<file path="config.mk">
export PLATFORM = ihp-sg13g2
export DESIGN_NAME = product_accumulator_flat
export DESIGN_NICKNAME = d
export VERILOG_FILES = /design/src/rtl/product_accumulator_if.sv /design/src/rtl/product_accumulator.sv /design/src/flat_wrapper.sv
export SDC_FILE = /design/constraint.sdc
export NUM_CORES = 1
export LEC_CHECK = 0
export BUFFER_PORTS_ARGS = -buffer_cell sg13g2_buf_2
export CORE_MARGIN = 25
export CORE_UTILIZATION = 55
export CTS_CLUSTER_DIAMETER = 50
export DETAILED_ROUTE_END_ITERATION = 10
export PLACE_DENSITY = 0.89
export SYNTH_ARGS = -nofsm -noshare
export SYNTH_HDL_FRONTEND = slang
export SYNTH_SLANG_ARGS = --single-unit
</file>
<file path="constraint.sdc">
create_clock -name clk -period 3.2 [get_ports clk]
set_clock_uncertainty 0.1 [all_clocks]
set_input_delay 0.32 -clock clk [delete_from_list [all_inputs] [get_ports clk]]
set_output_delay 0.32 -clock clk [all_outputs]
set_load 0.005 [all_outputs]
</file>
<file path="src/rtl/product_accumulator_if.sv">
// Handshake bundle between the multiplier-side producer, the accumulator and the result consumer.
// Both channels use valid/ready: a transfer happens on a rising clk edge where valid and ready are both 1.
interface product_accumulator_if #(
    parameter int PW    = 8,
    parameter int AW    = 12,
    parameter int TERMS = 4
);
    localparam int CW = $clog2(TERMS + 1);

    logic          in_valid;
    logic          in_ready;
    logic [PW-1:0] product;
    logic          sub;
    logic          in_last;
    logic          out_valid;
    logic          out_ready;
    logic [AW-1:0] out_sum;
    logic [CW-1:0] out_terms;
    logic          out_overflow;

    modport master (
        output in_valid, product, sub, in_last, out_ready,
        input  in_ready, out_valid, out_sum, out_terms, out_overflow
    );

    modport slave (
        input  in_valid, product, sub, in_last, out_ready,
        output in_ready, out_valid, out_sum, out_terms, out_overflow
    );
endinterface

</file>
<file path="src/rtl/product_accumulator.sv">
// Signed multiply-accumulate back end: sums TERMS unsigned products (add or subtract) and holds the result.
// Define PACC_SATURATE_EN to clamp on signed overflow instead of wrapping modulo 2^AW.
module product_accumulator #(
    parameter int PW    = 8,
    parameter int AW    = 12,
    parameter int TERMS = 4
) (
    input  logic                 clk,
    input  logic                 reset,
    product_accumulator_if.slave bus,
    output logic                 state_dbg
);
    localparam int CW = $clog2(TERMS + 1);

    typedef enum logic {
        ACCUM = 1'b0,
        HOLD  = 1'b1
    } state_t;

    state_t        state_q, state_d;
    logic [AW-1:0] acc_q;
    logic [CW-1:0] count_q;
    logic          ovf_q;
    logic [AW-1:0] out_sum_q;
    logic [CW-1:0] out_terms_q;
    logic          out_ovf_q;

    logic          accept;
    logic          done;
    logic          release_hold;
    logic [AW:0]   sum_ext;
    logic          step_ovf;
    logic [AW-1:0] acc_next;

    // One extra bit holds the exact result; the top two bits disagreeing means the AW-bit result overflowed.
    always_comb begin
        sum_ext  = bus.sub ? ({acc_q[AW-1], acc_q} - (AW+1)'(bus.product))
                           : ({acc_q[AW-1], acc_q} + (AW+1)'(bus.product));
        step_ovf = sum_ext[AW] ^ sum_ext[AW-1];
`ifdef PACC_SATURATE_EN
        if (step_ovf)
            acc_next = sum_ext[AW] ? {1'b1, {(AW-1){1'b0}}} : {1'b0, {(AW-1){1'b1}}};
        else
            acc_next = sum_ext[AW-1:0];
`else
        acc_next = sum_ext[AW-1:0];
`endif
    end

    always_comb begin
        state_d       = state_q;
        accept        = 1'b0;
        done          = 1'b0;
        release_hold  = 1'b0;
        bus.in_ready  = 1'b0;
        bus.out_valid = 1'b0;
        case (state_q)
            ACCUM: begin
                bus.in_ready = 1'b1;
                accept       = bus.in_valid;
                if (accept && (bus.in_last || count_q == CW'(TERMS - 1))) begin
                    done    = 1'b1;
                    state_d = HOLD;
                end
            end
            HOLD: begin
                bus.out_valid = 1'b1;
                if (bus.out_ready) begin
                    release_hold = 1'b1;
                    state_d      = ACCUM;
                end
            end
            default: state_d = ACCUM;
        endcase
    end

    always_ff @(posedge clk) begin
        if (reset) begin
            state_q     <= ACCUM;
            acc_q       <= '0;
            count_q     <= '0;
            ovf_q       <= 1'b0;
            out_sum_q   <= '0;
            out_terms_q <= '0;
            out_ovf_q   <= 1'b0;
        end else begin
            state_q <= state_d;
            if (accept) begin
                acc_q   <= acc_next;
                count_q <= count_q + CW'(1);
                ovf_q   <= ovf_q | step_ovf;
            end
            if (done) begin
                out_sum_q   <= acc_next;
                out_terms_q <= count_q + CW'(1);
                out_ovf_q   <= ovf_q | step_ovf;
            end
            // The group is cleared only once the consumer has taken the result.
            if (release_hold) begin
                acc_q   <= '0;
                count_q <= '0;
                ovf_q   <= 1'b0;
            end
        end
    end

    assign bus.out_sum      = out_sum_q;
    assign bus.out_terms    = out_terms_q;
    assign bus.out_overflow = out_ovf_q;
    assign state_dbg        = (state_q == HOLD);
endmodule
</file>
<file path="src/flat_wrapper.sv">
// flat-port wrapper written by rule: the top's interface ports become plain ports
module product_accumulator_flat 
#(
    parameter int PW    = 8,
    parameter int AW    = 12,
    parameter int TERMS = 4
)
  (clk, reset, state_dbg, bus_in_valid, bus_product, bus_sub, bus_in_last, bus_out_ready, bus_in_ready, bus_out_valid, bus_out_sum, bus_out_terms, bus_out_overflow);
  product_accumulator_if #(.PW(PW), .AW(AW), .TERMS(TERMS)) bus_i ();
  input  logic clk;
  input  logic reset;
  output logic state_dbg;
  input wire logic [$bits(bus_i.in_valid)-1:0] bus_in_valid;
  input wire logic [$bits(bus_i.product)-1:0] bus_product;
  input wire logic [$bits(bus_i.sub)-1:0] bus_sub;
  input wire logic [$bits(bus_i.in_last)-1:0] bus_in_last;
  input wire logic [$bits(bus_i.out_ready)-1:0] bus_out_ready;
  output wire logic [$bits(bus_i.in_ready)-1:0] bus_in_ready;
  output wire logic [$bits(bus_i.out_valid)-1:0] bus_out_valid;
  output wire logic [$bits(bus_i.out_sum)-1:0] bus_out_sum;
  output wire logic [$bits(bus_i.out_terms)-1:0] bus_out_terms;
  output wire logic [$bits(bus_i.out_overflow)-1:0] bus_out_overflow;
  assign bus_i.in_valid = bus_in_valid;
  assign bus_i.product = bus_product;
  assign bus_i.sub = bus_sub;
  assign bus_i.in_last = bus_in_last;
  assign bus_i.out_ready = bus_out_ready;
  assign bus_in_ready = bus_i.in_ready;
  assign bus_out_valid = bus_i.out_valid;
  assign bus_out_sum = bus_i.out_sum;
  assign bus_out_terms = bus_i.out_terms;
  assign bus_out_overflow = bus_i.out_overflow;
  product_accumulator #(.PW(PW), .AW(AW), .TERMS(TERMS)) u_core (.clk(clk), .reset(reset), .bus(bus_i), .state_dbg(state_dbg));
endmodule
</file>
After elaboration in Yosys (flattened, before gate mapping)
Index checks and enable logic that the tools add are counted.

Add/subtract/negate cells: 3. Multipliers: 0. Divide/modulo/power cells: 0. Order comparisons: 0. Equality and inequality tests: 1. Shift operators: 0. Mux-type cells: 10. Bitwise logic cells: 3. Reductions and logical operators: 3.

Operator list (number): 12-bit by 9-bit adder with 13-bit output (1); 13-bit 2-to-1 mux (1); 12-bit by 9-bit subtractor with 13-bit output (1); 1-bit 2-to-1 mux (8); 3-bit by 1-bit adder with 3-bit output, second input constant (1); 3-bit by 2-bit == test with 1-bit output, second input constant (1); 1-bit one-hot mux with 2 select lines (1); 2-bit OR reduction (1); 1-bit logical AND (1); 1-bit logical OR (1); 1-bit NOT (1); 1-bit OR (1); 1-bit XOR (1).

Bits in registers: 33. Latch bits: 0. Memory bits (writable): 0. Bits in read-only memories: 0. Input port bits: 14. Output and inout port bits: 19. Logic and storage cells: 27. Memories: 0.

Longest topological paths before layout
Gate-level depths: netlist of the first run.

Depth after elaboration: 5. Gate-level depth with buffers: 12. Depth with buffers taken out: 10.

Least setup slack after synthesis of the first run
No wires, ideal clock.

Kind: input to register. Start point: in bus_product[0]. End point: reg u_core.acc_q[11]. Library setup time: 0.123 ns. Arrival: 1.871 ns. Required time: 2.977 ns. Slack: 1.106 ns. Cell stages on the path: 12. Path buffers: 2. Cell sequence: buf_8 > or4_1 > and3_1 > nor4_1 > o21ai_1 > a221oi_1 > a221oi_1 > a221oi_1 > buf_4 > mux2_2 > or3_1 > a21oi_1.

Longest elaborated chain between the ends: 2. Elaborated cells between the ends (all ways): 3. Those cells by class: add/sub (2); mux (1).

RTL lines: from (decl) (line flat_wrapper.sv:14) `input wire logic [$bits(bus_i.product)-1:0] bus_product;`; 12-bit by 9-bit adder with 13-bit output / 12-bit by 9-bit subtractor with 13-bit output (equally long branches) (line product_accumulator.sv:38, product_accumulator.sv:37); 13-bit 2-to-1 mux (*) (line product_accumulator.sv:37) `sum_ext = bus.sub ? ({acc_q[AW-1], acc_q} - (AW+1)'(bus.product))`; to (signal assigned) (line product_accumulator.sv:89) `acc_q <= acc_next;`; to (decl) (line product_accumulator.sv:21) `logic [AW-1:0] acc_q;`.

Mark *: on every way between the ends. The rest lies on a longest branch, timed or not. A chain may end at the register's enable or synchronous reset.

Worst setup path in the final report of the first run
Start point: in bus_product[1]. End point: reg u_core.out_sum_q[8] (netlist: u_core.bus.out_sum[8]).

Longest elaborated chain between the ends: 2. Elaborated cells between the ends (all ways): 3. Those cells by class: add/sub (2); mux (1).

RTL lines: 12-bit by 9-bit adder with 13-bit output / 12-bit by 9-bit subtractor with 13-bit output (equally long branches) (line product_accumulator.sv:38, product_accumulator.sv:37); 13-bit 2-to-1 mux (*) (line product_accumulator.sv:37); to (signal assigned) (line product_accumulator.sv:94) `out_sum_q <= acc_next;`; to (decl) (line product_accumulator.sv:24) `logic [AW-1:0] out_sum_q;`.

Marked as above.

==> results of run 1 <==
[path summary, 6_finish.rpt]
path	depth (start not counted)	endpoint	startpoint	slack, ns
worst max-delay path	11	u_core.bus.out_sum[8]$_SDFFE_PP0P_	bus_product[1]	0.84
worst min-delay path	2	u_core.bus.out_sum[3]$_SDFFE_PP0P_	reset	0.14
worst max register to register	10	u_core.bus.out_sum[8]$_SDFFE_PP0P_	u_core.acc_q[5]$_SDFFE_PP0P_	1.02
worst min register to register	2	u_core.bus.out_sum[7]$_SDFFE_PP0P_	u_core.bus.out_sum[7]$_SDFFE_PP0P_	0.20
[per-stage QoR]
stage / hold WS (ns) / power (W) / util
2_1_floorplan: 0.162 / 0.000818 / -
3_3_place_gp: 0.174 / 0.000862 / 0.633
3_5_place_dp: 0.189 / 0.000872 / 0.633
4_1_cts: 0.138 / 0.00108 / 0.657
5_1_grt: 0.131 / 0.00113 / 0.657
6_report: 0.143 / 0.00108 / 0.657
[where the power goes]
part	total, W	internal, W	switching (W)
combinational	0.000225	0.000105	0.000119
sequential	0.000643	0.000614	0.0000289
clock	0.000209	0.000109	0.0000999
[synth_stat cells, types with 8 or more instances]
master / number / share of area
nor2_1: 38 / 0.069
dfrbpq_1: 33 / 0.40
nand2_1: 28 / 0.051
xnor2_1: 22 / 0.079
a21oi_1: 20 / 0.045
nand3_1: 13 / 0.029
o21ai_1: 12 / 0.027
xor2_1: 12 / 0.043
inv_1: 10 / 0.014
buf_1: 8 / 0.014
nor2b_1: 8 / 0.018
[critical path: stages]
cell      delay (ns)
buf_2           0.10
nor4_1          0.32
nor2_1          0.13
xnor2_1         0.17
nand2_1         0.06
a21o_1          0.14
a221oi_1        0.13
a221oi_1        0.45
xnor2_1         0.28
nand4_1         0.18
nand3_1         0.06
[final cells by class]
type                       count  area share
inverter                      10      0.0117
multi-input combinational    209       0.464
clock inverter                 7     0.00821
timing repair buffer          48      0.0876
clock buffer                   9      0.0282
sequential                    33       0.348
tie                           33      0.0516
[sequential cells by signal (all words and copies together), names as in the netlist]
register / cells
u_core.ovf_q: 1
u_core.count_q: 3
u_core.acc_q: 12
u_core.bus.out_terms: 3
u_core.bus.out_overflow: 1
u_core.state_dbg: 1
u_core.bus.out_sum: 12
[cell families after synthesis]
logic type | Yosys count | synth area share
muxes | 4 | 0.0198
DFF | 33 | 0.402
and+or+nand+nor | 130 | 0.291
buffers and inverters | 26 | 0.0609
other | 1 | 0.00180
xor gates and xnor gates | 34 | 0.123
AOI/OAI and AO/OA | 41 | 0.102
[layer usage]
metal   GRT usage  up-vias
Metal5          0        -
Metal1          -     1063
Metal3     0.0832       49
Metal2      0.150      875
Metal4          0        0
[placed cells by master (no fill, tap or decap)]
cell      Yosys  final
tiehi         1     33
inv_1        10     17
nor2b_1       8      8
buf_4         3      9
or3_1         6      6
buf_2         2     32
nor3_1        6      6
xor2_1       12     12
nor4_1        5      5
buf_1         8     16
xnor2_1      22     22
or4_1         5      5
nand3b_1      1      1
o21ai_1      12     12
and3_1        2      2
a221oi_1      3      3
or4_2         1      1
dfrbpq_1     33     33
nor2_1       38     38
nand2b_1      6      6
nand4_1       6      6
and2_1        1      1
mux2_2        4      4
a21oi_2       2      2
nor4_2        1      1
a21o_1        2      2
nand2_1      28     28
nand3_1      13     13
and4_1        2      2
a21oi_1      20     20
a22oi_1       2      2
or2_1         1      1
==> results.tsv, run 1 <==
metric	value	unit
status	finished, final reports clean	
dp_hpwl	5.67	mm
hold_path.class	in2reg	
vias	1987	
cts-htree-levels	3	
synth_cell_types	33	
drv_slew	0	
clkTransAtPathRegs	0.04	ns
cp.arrival	2.35	ns
route.metal3.wl	3.00	mm
wl_per_cell	20.4	µm
critical_path_peak_fanout	7	
vdd_ir_drop_max	2.37	mV
place_area	4470	µm²
period_share	0.736	
final.setup.worst_slack	0.844	ns
startpoint_type	primary input	
drcViolationCount	0	
multi_input_area	2150	µm²
cts_buffer_depth	2	
die_y	136	µm
clock-sinks	33	
wl_metal4	197	µm
die_x	136	µm
tightest_slew	0.479	ns
area_delta_synth_final	15.3	%
wl	7.13	mm
first_pass_iters	4	
num_tap_cells	0	
grt_setup_unrepaired	no	
seqCellArea	1620	µm²
io_pins	33	
grt_pass1_vias	1971	
cts_inserted_buffers	9	
power.leakage	173	nW
postCtsSetupBuffers	0	
yosysSeqAreaShare	0.402	
antenna_cells	0	
drive_gt1_frac	0.140	
fillers	365	
portBuffers	32	
postSynthAreaPerCell	15.0	µm²
grt_max_degree	9	
final_cell_area	4640	µm²
clk_latency	0.22	ns
metal2_length	3.93	mm
min_period	2.36	ns
synth_ff_type	dfrbpq_1	
pre_cts_ws	0.588	ns
ant_nets	0	
grt_pass1_wl	11.7	mm
final_cells	349	
gr-total-overflow	0	
core-area	7070	µm²
end_kind	flip-flop	
yosysWarningCount	1	
worstSetupPathType	in2reg	
pwr_density_cell	232	nW/µm²
antenna_found_initial	0	
fmax	0.425	GHz
finalSetupViolCount	0	
yosys_register_bits	33	
grt_usage	0.0564	
start_util	0.569	
viasPerCell	5.69	
cts_resized	0	
cp.required	3.20	ns
drt_iter0_drc	84	
cap_violations	0	
dp_cells	333	
cts_tree	done	
num_rows	22	
drv_fanout	0	
clockRootBuffer	buf_4	
synth_cells	269	
fin_nets	358	
place.gp.congestion	0.519	
die_area	18400	µm²
relSlewSlack	0.809	
finalHoldViolCount	0	
cts_hold_buffers	0	
netlist_area	4020	µm²
dr.max_layer_used	Metal4	
setup_tns	0	ns
No activity file was read; power rests on OpenSTA's default activity.
==> inputs of run 2 (changes only) <==
- clock period: 3.2 -> 2.35 ns (I/O delays scaled with it)
==> run 2 against run 1 <==
Count of clock-buffer cells in the layout unchanged. Global-route usage rose by 0.10 points. Register-to-register slack worse by 0.73 ns. Final cell count grew 0.57%. Sequential cell count stayed put. Critical path type unchanged. Critical endpoint is now u_core.acc_q[8]$_SDFFE_PP0P_.
==> results.tsv, run 2 (synthesis results as in run 1) <==
metric	value	unit	change
cp.required	2.35	ns	-0.85 ns
dp_hpwl	5.88	mm	+3.7%
status	finished, final reports clean		
grt_setup_unrepaired	no		
grt_pass1_wl	12.1	mm	+3.0%
clkTransAtPathRegs	0.04	ns	about the same
cts_inserted_buffers	9		unchanged
fin_nets	360		+0.56%
startpoint_type	primary input		
power.total	0.00148	W	+37%
fillers	352		-3.6%
cts_hold_buffers	0		unchanged
gr-total-overflow	0		unchanged
min_period	2.11	ns	
worstSetupPathType	in2reg		
multi_input_area	2150	µm²	unchanged
relSlewSlack	0.871		+0.0626
drv_slew	0		unchanged
num_tap_cells	0		unchanged
first_pass_iters	4		unchanged
cts-htree-levels	3		unchanged
die_x	136	µm	unchanged
pre_cts_ws	0.0469	ns	-0.541 ns
wl	7.25	mm	+1.7%
cp.arrival	2.11	ns	-0.24 ns
finalHoldViolCount	0		unchanged
num_rows	22		unchanged
drcViolationCount	0		unchanged
final.setup.worst_slack	0.242	ns	-0.602 ns
r2r-start	u_core.acc_q[0]$_SDFFE_PP0P_		
tightest_slew	0.322	ns	-0.157 ns
clk_latency	0.22	ns	about the same
final_cell_area	4650	µm²	+0.31%
vias	2015		+1.4%
clock-sinks	33		unchanged
critical_path_peak_fanout	7		unchanged
post-route-util	0.659		+0.00206
grt_usage	0.0574		+0.00101
antenna_cells	0		unchanged
route.metal3.wl	3.13	mm	+4.3%
cts_buffer_depth	2		unchanged
ant_nets	0		unchanged
die_area	18400	µm²	unchanged
drive_gt1_frac	0.140		-0.000800
cts_resized	0		unchanged
wl_per_cell	20.6	µm	+1.1%
fmax	0.474	GHz	
end_kind	flip-flop		
r2r_setup_slack	0.29	ns	-0.73 ns
place_area	4490	µm²	+0.32%
viasPerCell	5.74		+0.83%
clockRootBuffer	buf_4		
pwr_density_cell	317	nW/µm²	+37%
hold_path.class	in2reg		
most-common-layout-cells	nor2_1 (38), dfrbpq_1 (33), tiehi (33)		
final_common_cell	nor2_1		
power.leakage	174	nW	+0.35%
area_delta_synth_final	15.7	%	
wl_metal4	303	µm	+54%
io_pins	33		unchanged
die_y	136	µm	unchanged
core-area	7070	µm²	unchanged
portBuffers	32		unchanged
drv_fanout	0		unchanged
vdd_ir_drop_max	1.40	mV	-41%
period_share	0.897		
setup_tns	0	ns	unchanged
seqCellArea	1620	µm²	unchanged
grt_max_degree	9		unchanged
postCtsSetupBuffers	0		unchanged
cts_tree	done		
cap_violations	0		unchanged
min-delay-start	reset		
grt_pass1_vias	2002		+1.6%
metal2_length	3.81	mm	-3.0%
antenna_found_initial	0		unchanged
drt_iter0_drc	162		+93%
start_util	0.569		unchanged
place.gp.congestion	0.516		-0.56%
crit_start	bus_product[1]		
finalSetupViolCount	0		unchanged
[run 2: changes by cell type in the layout (fill, tap and decap cells not counted)]
cell / delta
buf_1: +2
[run 2: where the power goes]
part | total, W | switching (W) | internal (W)
sequential | 0.000876 | 0.0000397 | 0.000836
combinational | 0.000312 | 0.000167 | 0.000144
clock | 0.000289 | 0.000140 | 0.000149
[run 2: final cells by class]
cell class              instances  share of cell area
multi-input cells             209               0.463
inverters                      10              0.0117
clock buffers                   9              0.0281
repair buffers                 50              0.0904
clock inverters                 7             0.00819
tie cells                      33              0.0515
flip-flops and latches         33               0.347
[run 2: per-layer routing]
| layer | vias to the layer above | track usage | part of all wire |
|---|---|---|---|
| Metal2 | 887 | 0.150 | 0.53 |
| Metal5 | - | 0 | 0 |
| Metal1 | 1068 | - | - |
| Metal3 | 60 | 0.0868 | 0.43 |
| Metal4 | 0 | 0 | 0.042 |
[run 2: worst max-delay path: stages]
cell,delay [ns]
buf_2,0.10
nor4_1,0.31
nor2_1,0.12
xnor2_1,0.18
nand2_1,0.09
a21o_1,0.15
a221oi_1,0.21
a221oi_1,0.13
buf_1,0.16
xnor2_1,0.18
or3_1,0.16
a21oi_1,0.07
[run 2: worst paths after layout]
kind,end,cells after the start
setup / recovery,u_core.acc_q[8]$_SDFFE_PP0P_,12
hold / removal,u_core.count_q[2]$_SDFFE_PP0P_,3
setup reg to reg,u_core.acc_q[8]$_SDFFE_PP0P_,11
hold reg to reg,u_core.bus.out_sum[1]$_SDFFE_PP0P_,2
[run 2: stage by stage]
stage | hold WS (ns) | cells
after floorplan | 0.162 | 301
final | 0.115 | 351
after global placement | 0.175 | 335
after CTS | 0.112 | 351
after global routing | 0.113 | 351
after detailed placement | 0.187 | 335
==> inputs of run 3 (changes only) <==
- CORE_UTILIZATION: 55 -> 58
- PLACE_DENSITY: 0.89 -> 0.92
==> run 3 against run 2 <==
Sequential power about the same. Combinational power shrank 2%. Utilization increased by 5.2 points. Sequential share of layout area about the same. Register-to-register slack worse by 0.02 ns. Global-route usage is 0.21 points lower. Final cell count unchanged.
==> results.tsv, run 3 (synthesis results as in run 1) <==
metric	value	unit	change
power.internal	0.00113	W	about the same
r2r_cells	11		unchanged
clockRootBuffer	buf_4		
viasPerCell	5.59		-2.6%
pwr-share-comb	0.209		-0.002
wl	6.82	mm	-5.9%
ant_nets	0		unchanged
clk_latency	0.22	ns	about the same
drcViolationCount	0		unchanged
r2r-start	u_core.acc_q[0]$_SDFFE_PP0P_		
io_pins	33		unchanged
startpoint_type	primary input		
grt_max_degree	9		unchanged
period_share	0.894		-0.00276
die_x	133	µm	-1.7%
critical_path_peak_fanout	7		unchanged
r2r_setup_slack	0.27	ns	-0.02 ns
crit_start	bus_product[1]		
status	finished, final reports clean		
cp_top_family	simple AND/OR/NAND/NOR gates		
antenna_cells	0		unchanged
p_seq_frac	0.598		+0.005
portBuffers	32		unchanged
grt_usage	0.0553		-0.00214
fin_nets	360		unchanged
metal2_length	3.69	mm	-3.3%
cap_violations	0		unchanged
post-route-util	0.710		+0.0517
final_common_cell	nor2_1		
place.gp.congestion	0.514		-0.39%
clock-sinks	33		unchanged
core-area	6550	µm²	-7.2%
grt_setup_unrepaired	no		
cts_tree	done		
worstSetupPathType	in2reg		
critPathSlowestCell	nor4_1		
cp.arrival	2.10	ns	about the same
postCtsSetupBuffers	0		unchanged
setup_tns	0	ns	unchanged
grt_pass1_vias	1934		-3.4%
grt_pass1_wl	11.3	mm	-6.6%
cp.required	2.35	ns	about the same
timing.critical_path.to	u_core.bus.out_sum[8]$_SDFFE_PP0P_		
first_pass_iters	4		unchanged
route.metal3.wl	3.07	mm	-2.0%
cpPeakStageDelay	0.31	ns	about the same
drt_iter0_drc	146		-9.9%
cts_inserted_buffers	9		unchanged
r2r_end	u_core.bus.out_sum[8]$_SDFFE_PP0P_		
relSlewSlack	0.871		about the same
antenna_found_initial	0		unchanged
start_util	0.614		+0.0444
min_period	2.10	ns	-0.00648 ns
drive_gt1_frac	0.142		+0.00285
fmax	0.476	GHz	+0.31%
most-common-layout-cells	nor2_1 (38), buf_2 (33), dfrbpq_1 (33), tiehi (33), nand2_1 (28)		
vdd_ir_drop_max	2.55	mV	+82%
gr-total-overflow	0		unchanged
end_kind	flip-flop		
hold_path.class	in2reg		
vias	1963		-2.6%
cts_resized	0		unchanged
tightest_slew	0.325	ns	+0.00204 ns
cts_hold_buffers	0		unchanged
crit_buf_inv	2		unchanged
crit_cells	12		unchanged
switching_share	0.228		-0.00757
power.leakage	142	nW	-18%
pwr_density_cell	314	nW/µm²	-0.99%
wl_metal4	60	µm	-80%
cts-htree-levels	3		unchanged
power_frac_clock	0.193		-0.003
wl_per_cell	19.4	µm	-5.9%
cts_buffer_depth	2		unchanged
crit_chain	buf_2, nor4_1, nor2_1, xnor2_1, nand2_1, a21o_1, a221oi_1, a221oi_1, buf_1, xnor2_1, nand4_1, nand3_1		
num_rows	21		-4.5%
die_y	133	µm	-1.7%
p_sw	0.000333	W	-4.1%
finalHoldViolCount	0		unchanged
dp_hpwl	5.55	mm	-5.5%
finalSetupViolCount	0		unchanged
die_area	17800	µm²	-3.3%
drv_fanout	0		unchanged
clkTransAtPathRegs	0.04	ns	about the same
drv_slew	0		unchanged
num_tap_cells	0		unchanged
area_delta_synth_final	15.7	%	about the same
[run 3: cell types whose count changed in the layout (fill, tap and decap cells not counted)]
cell / previous run / this run
buf_1: 18 / 17
buf_2: 32 / 33
[run 3: layer usage]
| layer | vias to the layer above | GRT usage | share of wire |
|---|---|---|---|
| Metal3 | 26 | 0.0844 | 0.45 |
| Metal5 | - | 0 | 0 |
| Metal4 | 0 | 0 | 0.0088 |
| Metal2 | 865 | 0.143 | 0.54 |
| Metal1 | 1072 | - | - |
[run 3: worst register-to-register path: cells and delay by family (launching register included)]
family | cells | stage delay (ns)
AO/OA/AOI/OAI | 5 | 0.70
XOR/XNOR | 1 | 0.19
buffers and inverters | 1 | 0.16
flip-flops | 1 | 0.25
AND/OR/NAND/NOR | 4 | 0.56
[run 3: layout make-up]
type                    count  area, µm²
fillers                   317       1900
tie cells                  33        240
inverters                  10       54.4
clock inverters             7       38.1
repair buffers             50        423
multi-input cells         209       2150
flip-flops and latches     33       1620
clock buffers               9        131
[run 3: how the worst min path moves through the flow]
stage / startpoint / to / slack [ns] / cells past startpoint
floorplan: u_core.ovf_q$_SDFFE_PP0P_ / u_core.ovf_q$_SDFFE_PP0P_ / 0.16 / 2
global placement: u_core.ovf_q$_SDFFE_PP0P_ / u_core.ovf_q$_SDFFE_PP0P_ / 0.17 / 2
detailed placement: u_core.bus.out_sum[5]$_SDFFE_PP0P_ / u_core.bus.out_sum[5]$_SDFFE_PP0P_ / 0.19 / 2
CTS: reset / u_core.state_dbg$_SDFF_PP0_ / 0.08 / 2
global route: reset / u_core.bus.out_sum[4]$_SDFFE_PP0P_ / 0.07 / 2
finish: reset / u_core.bus.out_sum[4]$_SDFFE_PP0P_ / 0.09 / 2
[run 3: power groups by stage]
| stage | combinational, W | clock (W) | sequential, W |
|---|---|---|---|
| global route | 0.000341 | 0.000315 | 0.000882 |
| finish | 0.000306 | 0.000282 | 0.000875 |
| CTS | 0.000304 | 0.000290 | 0.000876 |
| floorplan | 0.000242 | 0 | 0.000873 |
| global placement | 0.000293 | 0 | 0.000882 |
| detailed placement | 0.000303 | 0 | 0.000884 |
[run 3: per-stage QoR]
step	instance area, µm²	cells	hold WS (ns)	setup WS, ns	power (W)
final	4660	351	0.0876	0.249	0.00146
after global routing	4660	351	0.0706	0.0501	0.00154
after CTS	4660	351	0.0776	0.282	0.00147
after detailed placement	4490	335	0.186	0.0606	0.00119
after global placement	4490	335	0.173	0.139	0.00117
after floorplan	4250	301	0.162	0.341	0.00111
